<file path="src/rtl/figo_room_tracker.sv">
// Registers the Figo room controller's proposed room, checks it against the legal ring
// Room0->Room1->Room2->Room3->Room0 and keeps per-room dwell, lap and sticky error status.
module figo_room_tracker #(
  parameter int LAP_W   = 8,
  parameter int DWELL_W = 8,
  parameter int TIMEOUT = 200
) (
  input  logic               clk,
  input  logic               reset,
  input  logic               step_en,
  input  logic [2:0]         next_state,
  input  logic               clear_err,
  output logic [2:0]         current_state,
  output logic [3:0]         room_onehot,
  output logic               lap_done,
  output logic [LAP_W-1:0]   lap_count,
  output logic [DWELL_W-1:0] dwell,
  output logic               err_illegal,
  output logic               err_timeout
);

  typedef enum logic [2:0] {
    ROOM0 = 3'b000,
    ROOM1 = 3'b001,
    ROOM2 = 3'b010,
    ROOM3 = 3'b011
  } room_t;

  localparam logic [DWELL_W-1:0] DWELL_MAX  = {DWELL_W{1'b1}};
  localparam logic [DWELL_W-1:0] DWELL_ONE  = {{(DWELL_W-1){1'b0}}, 1'b1};
  localparam logic [DWELL_W-1:0] TIMEOUT_M1 = DWELL_W'(TIMEOUT - 1);
  localparam logic [LAP_W-1:0]   LAP_MAX    = {LAP_W{1'b1}};
  localparam logic [LAP_W-1:0]   LAP_ONE    = {{(LAP_W-1){1'b0}}, 1'b1};

  room_t              state_r;
  room_t              state_nxt;
  room_t              succ_s;
  logic               advance_s;
  logic               illegal_s;
  logic               lap_s;
  logic               cross_s;
  logic [DWELL_W-1:0] dwell_nxt;

  // Room state register
  always_ff @(posedge clk or posedge reset) begin
    if (reset) begin
      state_r <= ROOM0;
    end else begin
      state_r <= state_nxt;
    end
  end

  // Successor in the ring and transition classification
  always_comb begin
    succ_s    = ROOM0;
    state_nxt = state_r;
    advance_s = 1'b0;
    illegal_s = 1'b0;
    case (state_r)
      ROOM0:   succ_s = ROOM1;
      ROOM1:   succ_s = ROOM2;
      ROOM2:   succ_s = ROOM3;
      ROOM3:   succ_s = ROOM0;
      default: succ_s = ROOM0;
    endcase
    if (step_en) begin
      if (next_state == state_r) begin
        state_nxt = state_r;
      end else if (next_state == succ_s) begin
        // succ_s[2] is always 0, so codes 4..7 can never match here
        advance_s = 1'b1;
        state_nxt = succ_s;
      end else begin
        illegal_s = 1'b1;
      end
    end else begin
      state_nxt = state_r;
    end
  end

  // Counter next values; an advance suppresses a same-cycle timeout crossing
  always_comb begin
    lap_s     = advance_s && (state_r == ROOM3);
    dwell_nxt = dwell;
    if (advance_s) begin
      dwell_nxt = {DWELL_W{1'b0}};
    end else if (dwell != DWELL_MAX) begin
      dwell_nxt = dwell + DWELL_ONE;
    end else begin
      dwell_nxt = dwell;
    end
    cross_s = !advance_s && (dwell == TIMEOUT_M1);
  end

  // Lap, dwell and sticky error registers; a new set event beats clear_err
  always_ff @(posedge clk or posedge reset) begin
    if (reset) begin
      lap_done    <= 1'b0;
      lap_count   <= {LAP_W{1'b0}};
      dwell       <= {DWELL_W{1'b0}};
      err_illegal <= 1'b0;
      err_timeout <= 1'b0;
    end else begin
      lap_done <= lap_s;
      if (lap_s && (lap_count != LAP_MAX)) begin
        lap_count <= lap_count + LAP_ONE;
      end else begin
        lap_count <= lap_count;
      end
      dwell <= dwell_nxt;
      if (illegal_s) begin
        err_illegal <= 1'b1;
      end else if (clear_err) begin
        err_illegal <= 1'b0;
      end else begin
        err_illegal <= err_illegal;
      end
      if (cross_s) begin
        err_timeout <= 1'b1;
      end else if (clear_err) begin
        err_timeout <= 1'b0;
      end else begin
        err_timeout <= err_timeout;
      end
    end
  end

  assign current_state = state_r;

  // One-hot decode of the room register
  always_comb begin
    room_onehot = 4'b0001;
    case (state_r)
      ROOM0:   room_onehot = 4'b0001;
      ROOM1:   room_onehot = 4'b0010;
      ROOM2:   room_onehot = 4'b0100;
      ROOM3:   room_onehot = 4'b1000;
      default: room_onehot = 4'b0001;
    endcase
  end

endmodule

</file>
<file path="config.mk">
export PLATFORM = asap7
export DESIGN_NAME = figo_room_tracker
export DESIGN_NICKNAME = d
export VERILOG_FILES = /design/src/rtl/figo_room_tracker.sv
export SDC_FILE = /design/constraint.sdc
export NUM_CORES = 1
export LEC_CHECK = 0
export BUFFER_PORTS_ARGS = -buffer_cell BUFx2_ASAP7_75t_R
export CAP_MARGIN = 5
export CORE_MARGIN = 2
export CORE_UTILIZATION = 48
export CORNER = TC
export CTS_CLUSTER_DIAMETER = 40
export CTS_CLUSTER_SIZE = 40
export DETAILED_ROUTE_END_ITERATION = 6
export PLACE_DENSITY = 0.74
export SLEW_MARGIN = 10
export SYNTH_ARGS = -nofsm -noshare
export SYNTH_HDL_FRONTEND = slang
export SYNTH_SLANG_ARGS = --single-unit
</file>
<file path="constraint.sdc">
# times in ps, capacitances in fF
create_clock -name clk -period 330 [get_ports clk]
set_input_delay 16.5 -clock clk [delete_from_list [all_inputs] [get_ports clk]]
set_output_delay 16.5 -clock clk [all_outputs]
set_load 2 [all_outputs]
</file>
==> results.toml, run 1 <==
[worst_setup_path]
critPathKind = "reg2reg"
required_ps = 359
rr_worst_depth = 4
crit_path_start_kind = "flip-flop"
startpoint = "current_state[1]"
crit_end = "lap_count[3]"
endpoint_kind = "flip-flop"
r2r_start = "current_state[1]"
worstPathArrival_ps = 305
r2r_slack_ps = 54
r2r-end = "lap_count[3]"
worstPathMaxFanout = 9

[die]
initial_core_util_pct = 51.33
pin_count = 33
coreArea_um2 = 33.37
row_count = 21
dieArea_um2 = 99.48
fp.dieH_um = 9.974
chipWidth_um = 9.974

[routing]
routed_via_density = 5.719
first_pass_iters = 3
drcViolationCount = 0
avgRoutedWirePerCell_um = 1.498
routed_wl_um = 325
ant_nets = 0
via_count = 1241
initialDrtViolationCount = 14

[global_routing]
grt_pass1_wl_um = 530
grt-ovfl-total = 0
grt_max_degree = 22
grt_use_total_pct = 4.016
grt_pass1_vias = 1109

[cts]
clk_path_buf_depth = 2
clock_sinks = 21
clock_latency_ps = 46
root_buffer = "BUFx2"
postCtsSetupBuffers = 0
cts_max_level = 1
clkTransAtPathRegs_ps = 35
cts_buffers = 3
tritoncts = "done"

[sta]
hold_viol = 0
tns_ps = 0
relSlewSlack_pct = 45.11
grt_setup_unrepaired = "no"
tightest_slew_ps = 175.7
max_freq_ghz = 3.621
worst_hold_slack_ps = 7.834
maxSlewViolCount = 0
finalCritPeriodShare_pct = 83.69
skew_ps = 3.919
final.min_clock_period_ps = 276.2
setup_viol = 0

[logic_synthesis]
async_flop_share_pct = 100.0
seq_area_frac_synth_pct = 46.47
ys_types = 28
synth_cells = 123
ys.flop_type = "DFFASRHQNx1"
synth-seq-cells = 21
syn_avg_cell_area_um2 = 0.1393
synth_area_um2 = 17.13
yosysWarningCount = 1

[placement]
port_buffers = 31
gp_congestion = 0.5173
dp_cells = 211
dp_hpwl_um = 261.9

[flow_run]
maxCapViolCount = 0

[final_layout]
fill_cells = 183
regArea_um2 = 7.961
drive_gt1_share_pct = 33.14
fin_nets = 183
fin_cells = 217
multi_input_area_um2 = 7.348
area_growth_pct = 25.11
n_antenna_cell = 0

[hold_path]
hold_path.class = "in2async"

[pwr]
power_leakage_nw = 14.14
p_total_mw = 0.3281
power_density_nw_per_um2 = 15310
irDropWorstVdd_mv = 9.440

[status]
outcome = "finished, final reports clean"
[timing repair]
item / CTS / global route
hold buffers: 2 / 0
resized for setup: 0 / 0
endpoints found under the hold margin: 2 / 0
[kinds of logic (layout without fill, tap and decap cells)]
group	count (synthesis)	after routing	synth area share [%]
and+or+nand+nor	44	44	24.94
AOI/OAI and AO/OA	15	15	9.362
other	2	22	0.5106
xor gates and xnor gates	9	9	8.596
buffers and inverters	32	64	10.13
DFF	21	21	46.47
[flip-flops by register name, summed over array words and instances (netlist names)]
name / cells
err_timeout: 1
current_state: 2
err_illegal: 1
lap_done: 1
dwell: 8
lap_count: 8
[through the flow]
stage               utilization, %  instance area, µm²  setup slack, ps
floorplan                        -               18.01            68.32
global placement             62.91               21.00            63.25
detailed placement           62.91               21.00            56.38
CTS                          64.22               21.43            55.46
global route                 64.22               21.43            47.40
finish                       64.22               21.43            53.82
[power by group]
group,internal [mW],switching [mW],total (mW)
clock network,0.0124,0.0223,0.0347
registers,0.0978,0.0333,0.131
logic,0.0853,0.0770,0.162
total,0.196,0.133,0.328
[worst min path at each step]
stage,end,slack (ps)
after floorplan,err_illegal,29
after global placement,err_illegal,51
after detailed placement,err_illegal,50
after CTS,lap_count[3],8
after global routing,err_timeout,9
final,lap_count[3],8
[Yosys cell counts, drive strengths merged (3+ instances only)]
library cell	count	area share, %
DFFASRHQN	21	46
OR4	11	6.6
NOR2	5	2.6
AO21	6	3.1
OAI21	3	2.0
NAND2	3	1.5
AND2	7	3.6
XNOR2	8	7.7
AND3	3	1.5
INV	26	6.7
OR3	7	3.6
BUF	6	3.4
[critical path, stage by stage (launching register included)]
cell	delay (ps)
DFFASRHQNx1	85
OR4x1	43
OR3x1	55
OR5x1	59
XNOR2x1	14
[area by class of cell]
cell class	instances	area share [%]
tie cells	22	4.490
clock buffers	4	1.361
repair buffers	34	11.63
inverters	26	5.374
flip-flops and latches	21	37.14
multi-input cells	68	34.29
well taps	42	5.714
[cell usage in the layout (no fill, tap or decap)]
| cell | count |
|---|---|
| AO21x1 | 6 |
| AO22x1 | 1 |
| NOR2x1 | 5 |
| AOI21x1 | 1 |
| BUFx3 | 1 |
| AND2x2 | 7 |
| DFFASRHQNx1 | 21 |
| OAI21x1 | 3 |
| BUFx2 | 37 |
| TIEHIx1 | 21 |
| OA21x2 | 1 |
| OA211x2 | 2 |
| XNOR2x1 | 2 |
| AND5x1 | 2 |
| OR4x1 | 11 |
| OR3x1 | 7 |
| OR2x2 | 2 |
| XNOR2x2 | 6 |
| TIELOx1 | 1 |
| INVx1 | 25 |
| NOR3x1 | 1 |
| XOR2x2 | 1 |
| NAND3x1 | 1 |
| OR5x1 | 2 |
| INVx2 | 1 |
| AND3x1 | 3 |
| OAI22x1 | 1 |
| NAND2x1 | 3 |
[routing by layer]
layer	global-route usage, %	wire, µm	share of wire, %
M2	8.650	122	38
M3	7.105	145	45
M4	2.728	43	13
M5	1.366	14	4.3
M6	0	0	0
M7	0	0	0
No activity file was read; power rests on OpenSTA's default activity.
==> run 2, diff against run 1 <==
Settings changed: PLACE_DENSITY 0.74 to 0.77.
Clock period 330 ps to 220 ps, I/O delays scaled along.
==> run 2 against run 1 <==
Against the previous run:
- the run now ends with negative setup slack unresolved
- core utilization is 7.4 points higher
- non-clock buffer count grew 22
- via count grew 9.0%
- critical endpoint is now current_state[0]
==> results.toml, run 2 (synthesis results as in run 1) <==
[status]
outcome = "complete, but fails checks"
violations = "negative setup slack"

[pwr]
power.internal_mw = 0.3466
power_leakage_nw = 18.61
p_total_mw = 0.5641
p_switching_mw = 0.2175
power_density_nw_per_um2 = 23590
seqPwrFrac_pct = 31.5
irDropWorstVdd_mv = 13.43
clockPowerShare_pct = 9.2
swShare_pct = 38.56
share_comb_of_total_power_pct = 59.3

[die]
chipWidth_um = 9.974
row_count = 21
dieArea_um2 = 99.48
coreArea_um2 = 33.37
pin_count = 33
initial_core_util_pct = 51.33
fp.dieH_um = 9.974

[sta]
fin_ws_ps = -19.28
tns_ps = -259.2
maxSlewViolCount = 0
tightest_slew_ps = 173.5
hold_viol = 0
relSlewSlack_pct = 45.78
finalCritPeriodShare_pct = 108.8
setup_viol = 23
grt_setup_unrepaired = "yes"
final.min_clock_period_ps = 239.3
skew_ps = 3.908
max_freq_ghz = 4.179

[placement]
dp_slack_ps = -24.96
port_buffers = 31
dp_cells = 229
dp_hpwl_um = 303.8
gp_congestion = 0.5410

[routing]
drcViolationCount = 0
avgRoutedWirePerCell_um = 1.613
wl_m3_um = 196
ant_nets = 0
first_pass_iters = 3
wl_m2_um = 131
initialDrtViolationCount = 22
routed_wl_um = 387
wl_m4_um = 52
via_count = 1353
routed_via_density = 5.638

[worst_setup_path]
crit_path_start_kind = "flip-flop"
slowest_stage = "DFFASRHQNx1"
critPathKind = "reg2reg"
worstPathMaxFanout = 5
path_cells = "BUFx3 > XOR2x2 > OR3x1 > AO21x2 > XNOR2x2"
worstPathArrival_ps = 271
r2r_slack_ps = -19
max_stage_delay_ps = 69
required_ps = 252
endpoint_kind = "flip-flop"

[cts]
clock_latency_ps = 46
clock_sinks = 21
cts_max_level = 1
tritoncts = "done"
clk_path_buf_depth = 2
clkTransAtPathRegs_ps = 34
cts_buffers = 3
root_buffer = "BUFx2"

[final_layout]
fill_cells = 190
area_growth_pct = 39.58
fin_cells = 240
final_cell_mix = "BUFx2 (34), INVx1 (24), DFFASRHQNx1 (21), TIEHIx1 (21), BUFx3 (20)"
final_common_cell = "BUFx2"
drive_gt1_share_pct = 41.92
n_antenna_cell = 0
final_util_pct = 71.65
fin_nets = 206

[flow_run]
maxCapViolCount = 0

[hold_path]
hold_path.class = "in2async"

[global_routing]
use_m3_pct = 9.237
gr-usage-m2_pct = 10.31
use_m4_pct = 2.524
grt_max_degree = 22
grt_pass1_wl_um = 627
grt_pass1_vias = 1295
globalRoute.busiestLayer = "M2"
grt_use_total_pct = 4.686
grt-ovfl-total = 0
## run 2: cell types whose count changed in the layout (fill, tap and decap cells not counted)
cell,previous run,this run
OR3x1,7,6
OR3x2,0,1
BUFx6f,0,6
BUFx2,37,34
INVx4,0,1
BUFx3,1,20
AO21x2,0,1
INVx1,25,24
## run 2: metrics by stage
step	instance area [µm²]	hold WS (ps)
finish	23.91	1.600
global route	23.91	5.020
CTS	23.28	0.5736
detailed placement	22.63	41.93
global placement	22.63	41.98
floorplan	18.02	23.86
## run 2: cell type report
class	instances	area (µm²)	share of cell area (%)
Sequential cell	21	7.961	33.29
Tap cell	42	1.225	5.122
Inverter	26	1.196	5.000
Timing Repair Buffer	56	4.811	20.12
Multi-Input combinational cell	69	7.465	31.22
Clock buffer	4	0.2916	1.220
Tie cell	22	0.9623	4.024
## run 2: power groups by stage
stage	Sequential, mW	Combinational [mW]	Clock, mW
6_report	0.178	0.334	0.0518
5_1_grt	0.180	0.351	0.0556
4_1_cts	0.177	0.308	0.0522
3_5_place_dp	0.181	0.302	0
3_3_place_gp	0.180	0.296	0
2_1_floorplan	0.182	0.200	0
## run 2: per-layer routing
| layer | up-vias | share of wire [%] |
|---|---|---|
| M1 | 527 | - |
| M2 | 719 | 34 |
| M3 | 87 | 51 |
| M4 | 20 | 13 |
| M5 | 0 | 1.8 |
| M6 | 0 | 0 |
| M7 | - | 0 |
## run 2: worst paths after layout
path	start	to	cells past startpoint
worst max register to register	current_state[1]	current_state[0]	5
max in group asynchronous	reset	lap_count[3]	2
worst min-delay path	reset	lap_count[5]	2
min in group clk	next_state[0]	lap_done	4
worst max-delay path	current_state[1]	current_state[0]	5
worst min register to register	err_timeout	err_timeout	2
## run 2: timing repair
action,CTS,global route
setup buffers,0,2
hold buffers,3,1
resized for setup,4,12
cloned,1,0
pin swaps,12,4
endpoints found under the setup margin,20,22
endpoints found under the hold margin,3,1
## run 2: critical path, delay by kind of cell (launching register included)
kind / cells / cell delay [ps]
flip-flops: 1 / 69
XOR/XNOR: 2 / 62
AND/OR/NAND/NOR: 1 / 35
AO/OA/AOI/OAI: 1 / 32
buffers and inverters: 1 / 26
==> run 3, diff against run 2 <==
Settings changed: ABC_AREA set to 1, PLACE_DENSITY 0.77 to 0.75.
==> run 3 against run 2 <==
Against the previous run:
- the flow still finishes with violations (negative setup slack)
- clock skew increased by 0.43 ps
- wire length is 11% higher
- synthesized area rose by 18%
- setup slack worse by 11 ps
- via count up 4.8%
- flip-flop and latch count unchanged
- largest cell class is now multi-input combinational cells
==> results.toml, run 3 <==
[status]
outcome = "complete, but fails checks"
violations = "negative setup slack"

[routing]
routed_wl_um = 431
ant_nets = 0
avgRoutedWirePerCell_um = 1.639
initialDrtViolationCount = 20
routed_via_density = 5.392
first_pass_iters = 2
via_count = 1418
drcViolationCount = 0

[logic_synthesis]
synth-xor-area-share_pct = 11.28
synth-seq-cells = 21
async_flop_share_pct = 100.0
synthAdderAreaFrac_pct = 0
ys.flop_type = "DFFASRHQNx1"
synth_cells = 142
synthSimpleGateAreaFrac_pct = 26.83
synth_area_leaders = "DFFASRHQNx1 (39%), XOR2x2 (9.5%), NAND3x1 (6.4%), NOR2x1 (6.1%), OAI21x1 (5.8%)"
synth_top_cell_area_share_pct = 39.48
netlist_top_cells_count = "INVx1 (25), DFFASRHQNx1 (21), NOR2x1 (14)"
synth_compound_area_share_pct = 12.15
synth_area_um2 = 20.16
yosysWarningCount = 1
synth_comb_area_leader = "simple AND/OR/NAND/NOR gates"
syn_avg_cell_area_um2 = 0.1420
seq_area_frac_synth_pct = 39.48
synth_most_common_cell = "INVx1"
ys_types = 25
yosysTopAreaCell = "DFFASRHQNx1"

[cts]
clock_sinks = 21
clock_latency_ps = 49
tritoncts = "done"
cts_max_level = 1
clk_path_buf_depth = 2
root_buffer = "BUFx2"
clkTransAtPathRegs_ps = 38
cts_buffers = 3

[worst_setup_path]
crit_path_start_kind = "flip-flop"
endpoint_kind = "flip-flop"
max_stage_delay_ps = 82
slowest_stage = "DFFASRHQNx1"
path_delay_family = "flip-flops"
worstPathMaxFanout = 8
critPathKind = "reg2reg"
required_ps = 252
worstPathArrival_ps = 283
crit_buf_inv = 0
path_cells = "XOR2x1 > NAND2x1 > AOI21x1 > NAND3x2 > OAI21x1 > NAND2x2"

[placement]
port_buffers = 31
dp_hpwl_um = 344.7
dp_cells = 251
dp_slack_ps = -30.91
gp_congestion = 0.5224

[flow_run]
maxCapViolCount = 0

[global_routing]
grt_use_total_pct = 4.945
grt_pass1_wl_um = 707
grt_max_degree = 22
grt-ovfl-total = 0
grt_pass1_vias = 1451

[die]
dieArea_um2 = 109.9
pin_count = 33
row_count = 23
fp.dieH_um = 10.48
coreArea_um2 = 39.91
initial_core_util_pct = 50.53
chipWidth_um = 10.48

[pwr]
power_leakage_nw = 22.62
power.internal_mw = 0.3644
irDropWorstVdd_mv = 7.620
seqPwrFrac_pct = 26.1
swShare_pct = 38.91
clockPowerShare_pct = 11.6
p_switching_mw = 0.2321
power_density_nw_per_um2 = 21600
p_total_mw = 0.5965
share_comb_of_total_power_pct = 62.3

[sta]
hold_viol = 0
final.min_clock_period_ps = 250.7
fin_ws_ps = -30.74
tns_ps = -506.1
tightest_slew_ps = 176.4
max_freq_ghz = 3.988
finalCritPeriodShare_pct = 114.0
setup_viol = 24
relSlewSlack_pct = 44.86
grt_setup_unrepaired = "yes"
maxSlewViolCount = 0
skew_ps = 4.337

[final_layout]
fin_cells = 263
n_antenna_cell = 0
area_growth_pct = 36.95
drive_gt1_share_pct = 45.62
fin_nets = 225
final_common_cell = "BUFx2"
final_cell_mix = "BUFx2 (32), INVx1 (23), DFFASRHQNx1 (21), TIEHIx1 (21), BUFx3 (16)"
regArea_um2 = 7.961
fill_cells = 214
multi_input_area_um2 = 10.37

[hold_path]
hold_path.class = "in2async"
[run 3: per-layer routing]
layer / track usage [%] / share of wire, % / wire length [µm] / vias to the layer above
M6: 0 / 0 / 0 / 0
M1: - / - / - / 556
M7: 0 / 0 / 0 / -
M5: 2.025 / 4.2 / 18 / 0
M3: 10.52 / 53 / 227 / 87
M4: 1.859 / 9.0 / 39 / 18
M2: 9.601 / 34 / 146 / 757
[run 3: worst register-to-register path, stage by stage, from the launching register on]
cell and delay [ps]:
DFFASRHQNx1 82, XOR2x1 35, NAND2x1 17, AOI21x1 25, NAND3x2 39, OAI21x1 22
NAND2x2 13
[run 3: path summary, 6_finish.rpt]
check	from	depth (start not counted)	slack, ps	end
worst max register to register	current_state[1]	6	-31	lap_count[2]
worst max-delay path	current_state[1]	6	-31	lap_count[2]
min in group clk	step_en	4	4	err_illegal
max in group asynchronous	reset	2	189	lap_count[4]
worst min register to register	err_illegal	1	57	err_illegal
worst min-delay path	reset	2	0.8	dwell[7]
[run 3: cell type report]
| cell class | instances | share of cell area (%) |
|---|---|---|
| inverters | 27 | 4.805 |
| multi-input cells | 86 | 37.54 |
| well taps | 46 | 4.857 |
| flip-flops and latches | 21 | 28.83 |
| repair buffers | 57 | 18.95 |
| clock buffers | 4 | 1.531 |
| tie cells | 22 | 3.485 |
[run 3: logic make-up after synthesis]
| group | count (synthesis) |
|---|---|
| XOR/XNOR | 14 |
| AND/OR/NAND/NOR | 50 |
| AO/OA/AOI/OAI | 22 |
| buffers and inverters | 33 |
| flip-flops | 21 |
| other | 2 |
[run 3: repair_timing]
| action | CTS | global route |
|---|---|---|
| hold endpoints to repair | 2 | 0 |
| hold buffers | 3 | 0 |
| resized for setup | 9 | 14 |
| setup buffers | 3 | 2 |
| setup endpoints to repair | 24 | 26 |
| pin swaps | 4 | 1 |
[run 3: power by group through the flow]
stage / sequential, mW / combinational, mW / clock, mW
after global placement: 0.157 / 0.295 / 0
after detailed placement: 0.159 / 0.301 / 0
final: 0.156 / 0.371 / 0.0693
after floorplan: 0.156 / 0.219 / 0
after CTS: 0.155 / 0.331 / 0.0695
after global routing: 0.158 / 0.390 / 0.0730
[run 3: metrics by stage]
step / utilization (%) / hold slack, ps / cell area (µm²)
6_report: 69.20 / 0.7653 / 27.61
5_1_grt: 69.20 / 1.684 / 27.61
4_1_cts: 67.23 / 1.773 / 26.83
3_5_place_dp: 64.34 / 27.24 / 25.68
3_3_place_gp: 64.34 / 26.63 / 25.68
2_1_floorplan: - / 7.603 / 21.10
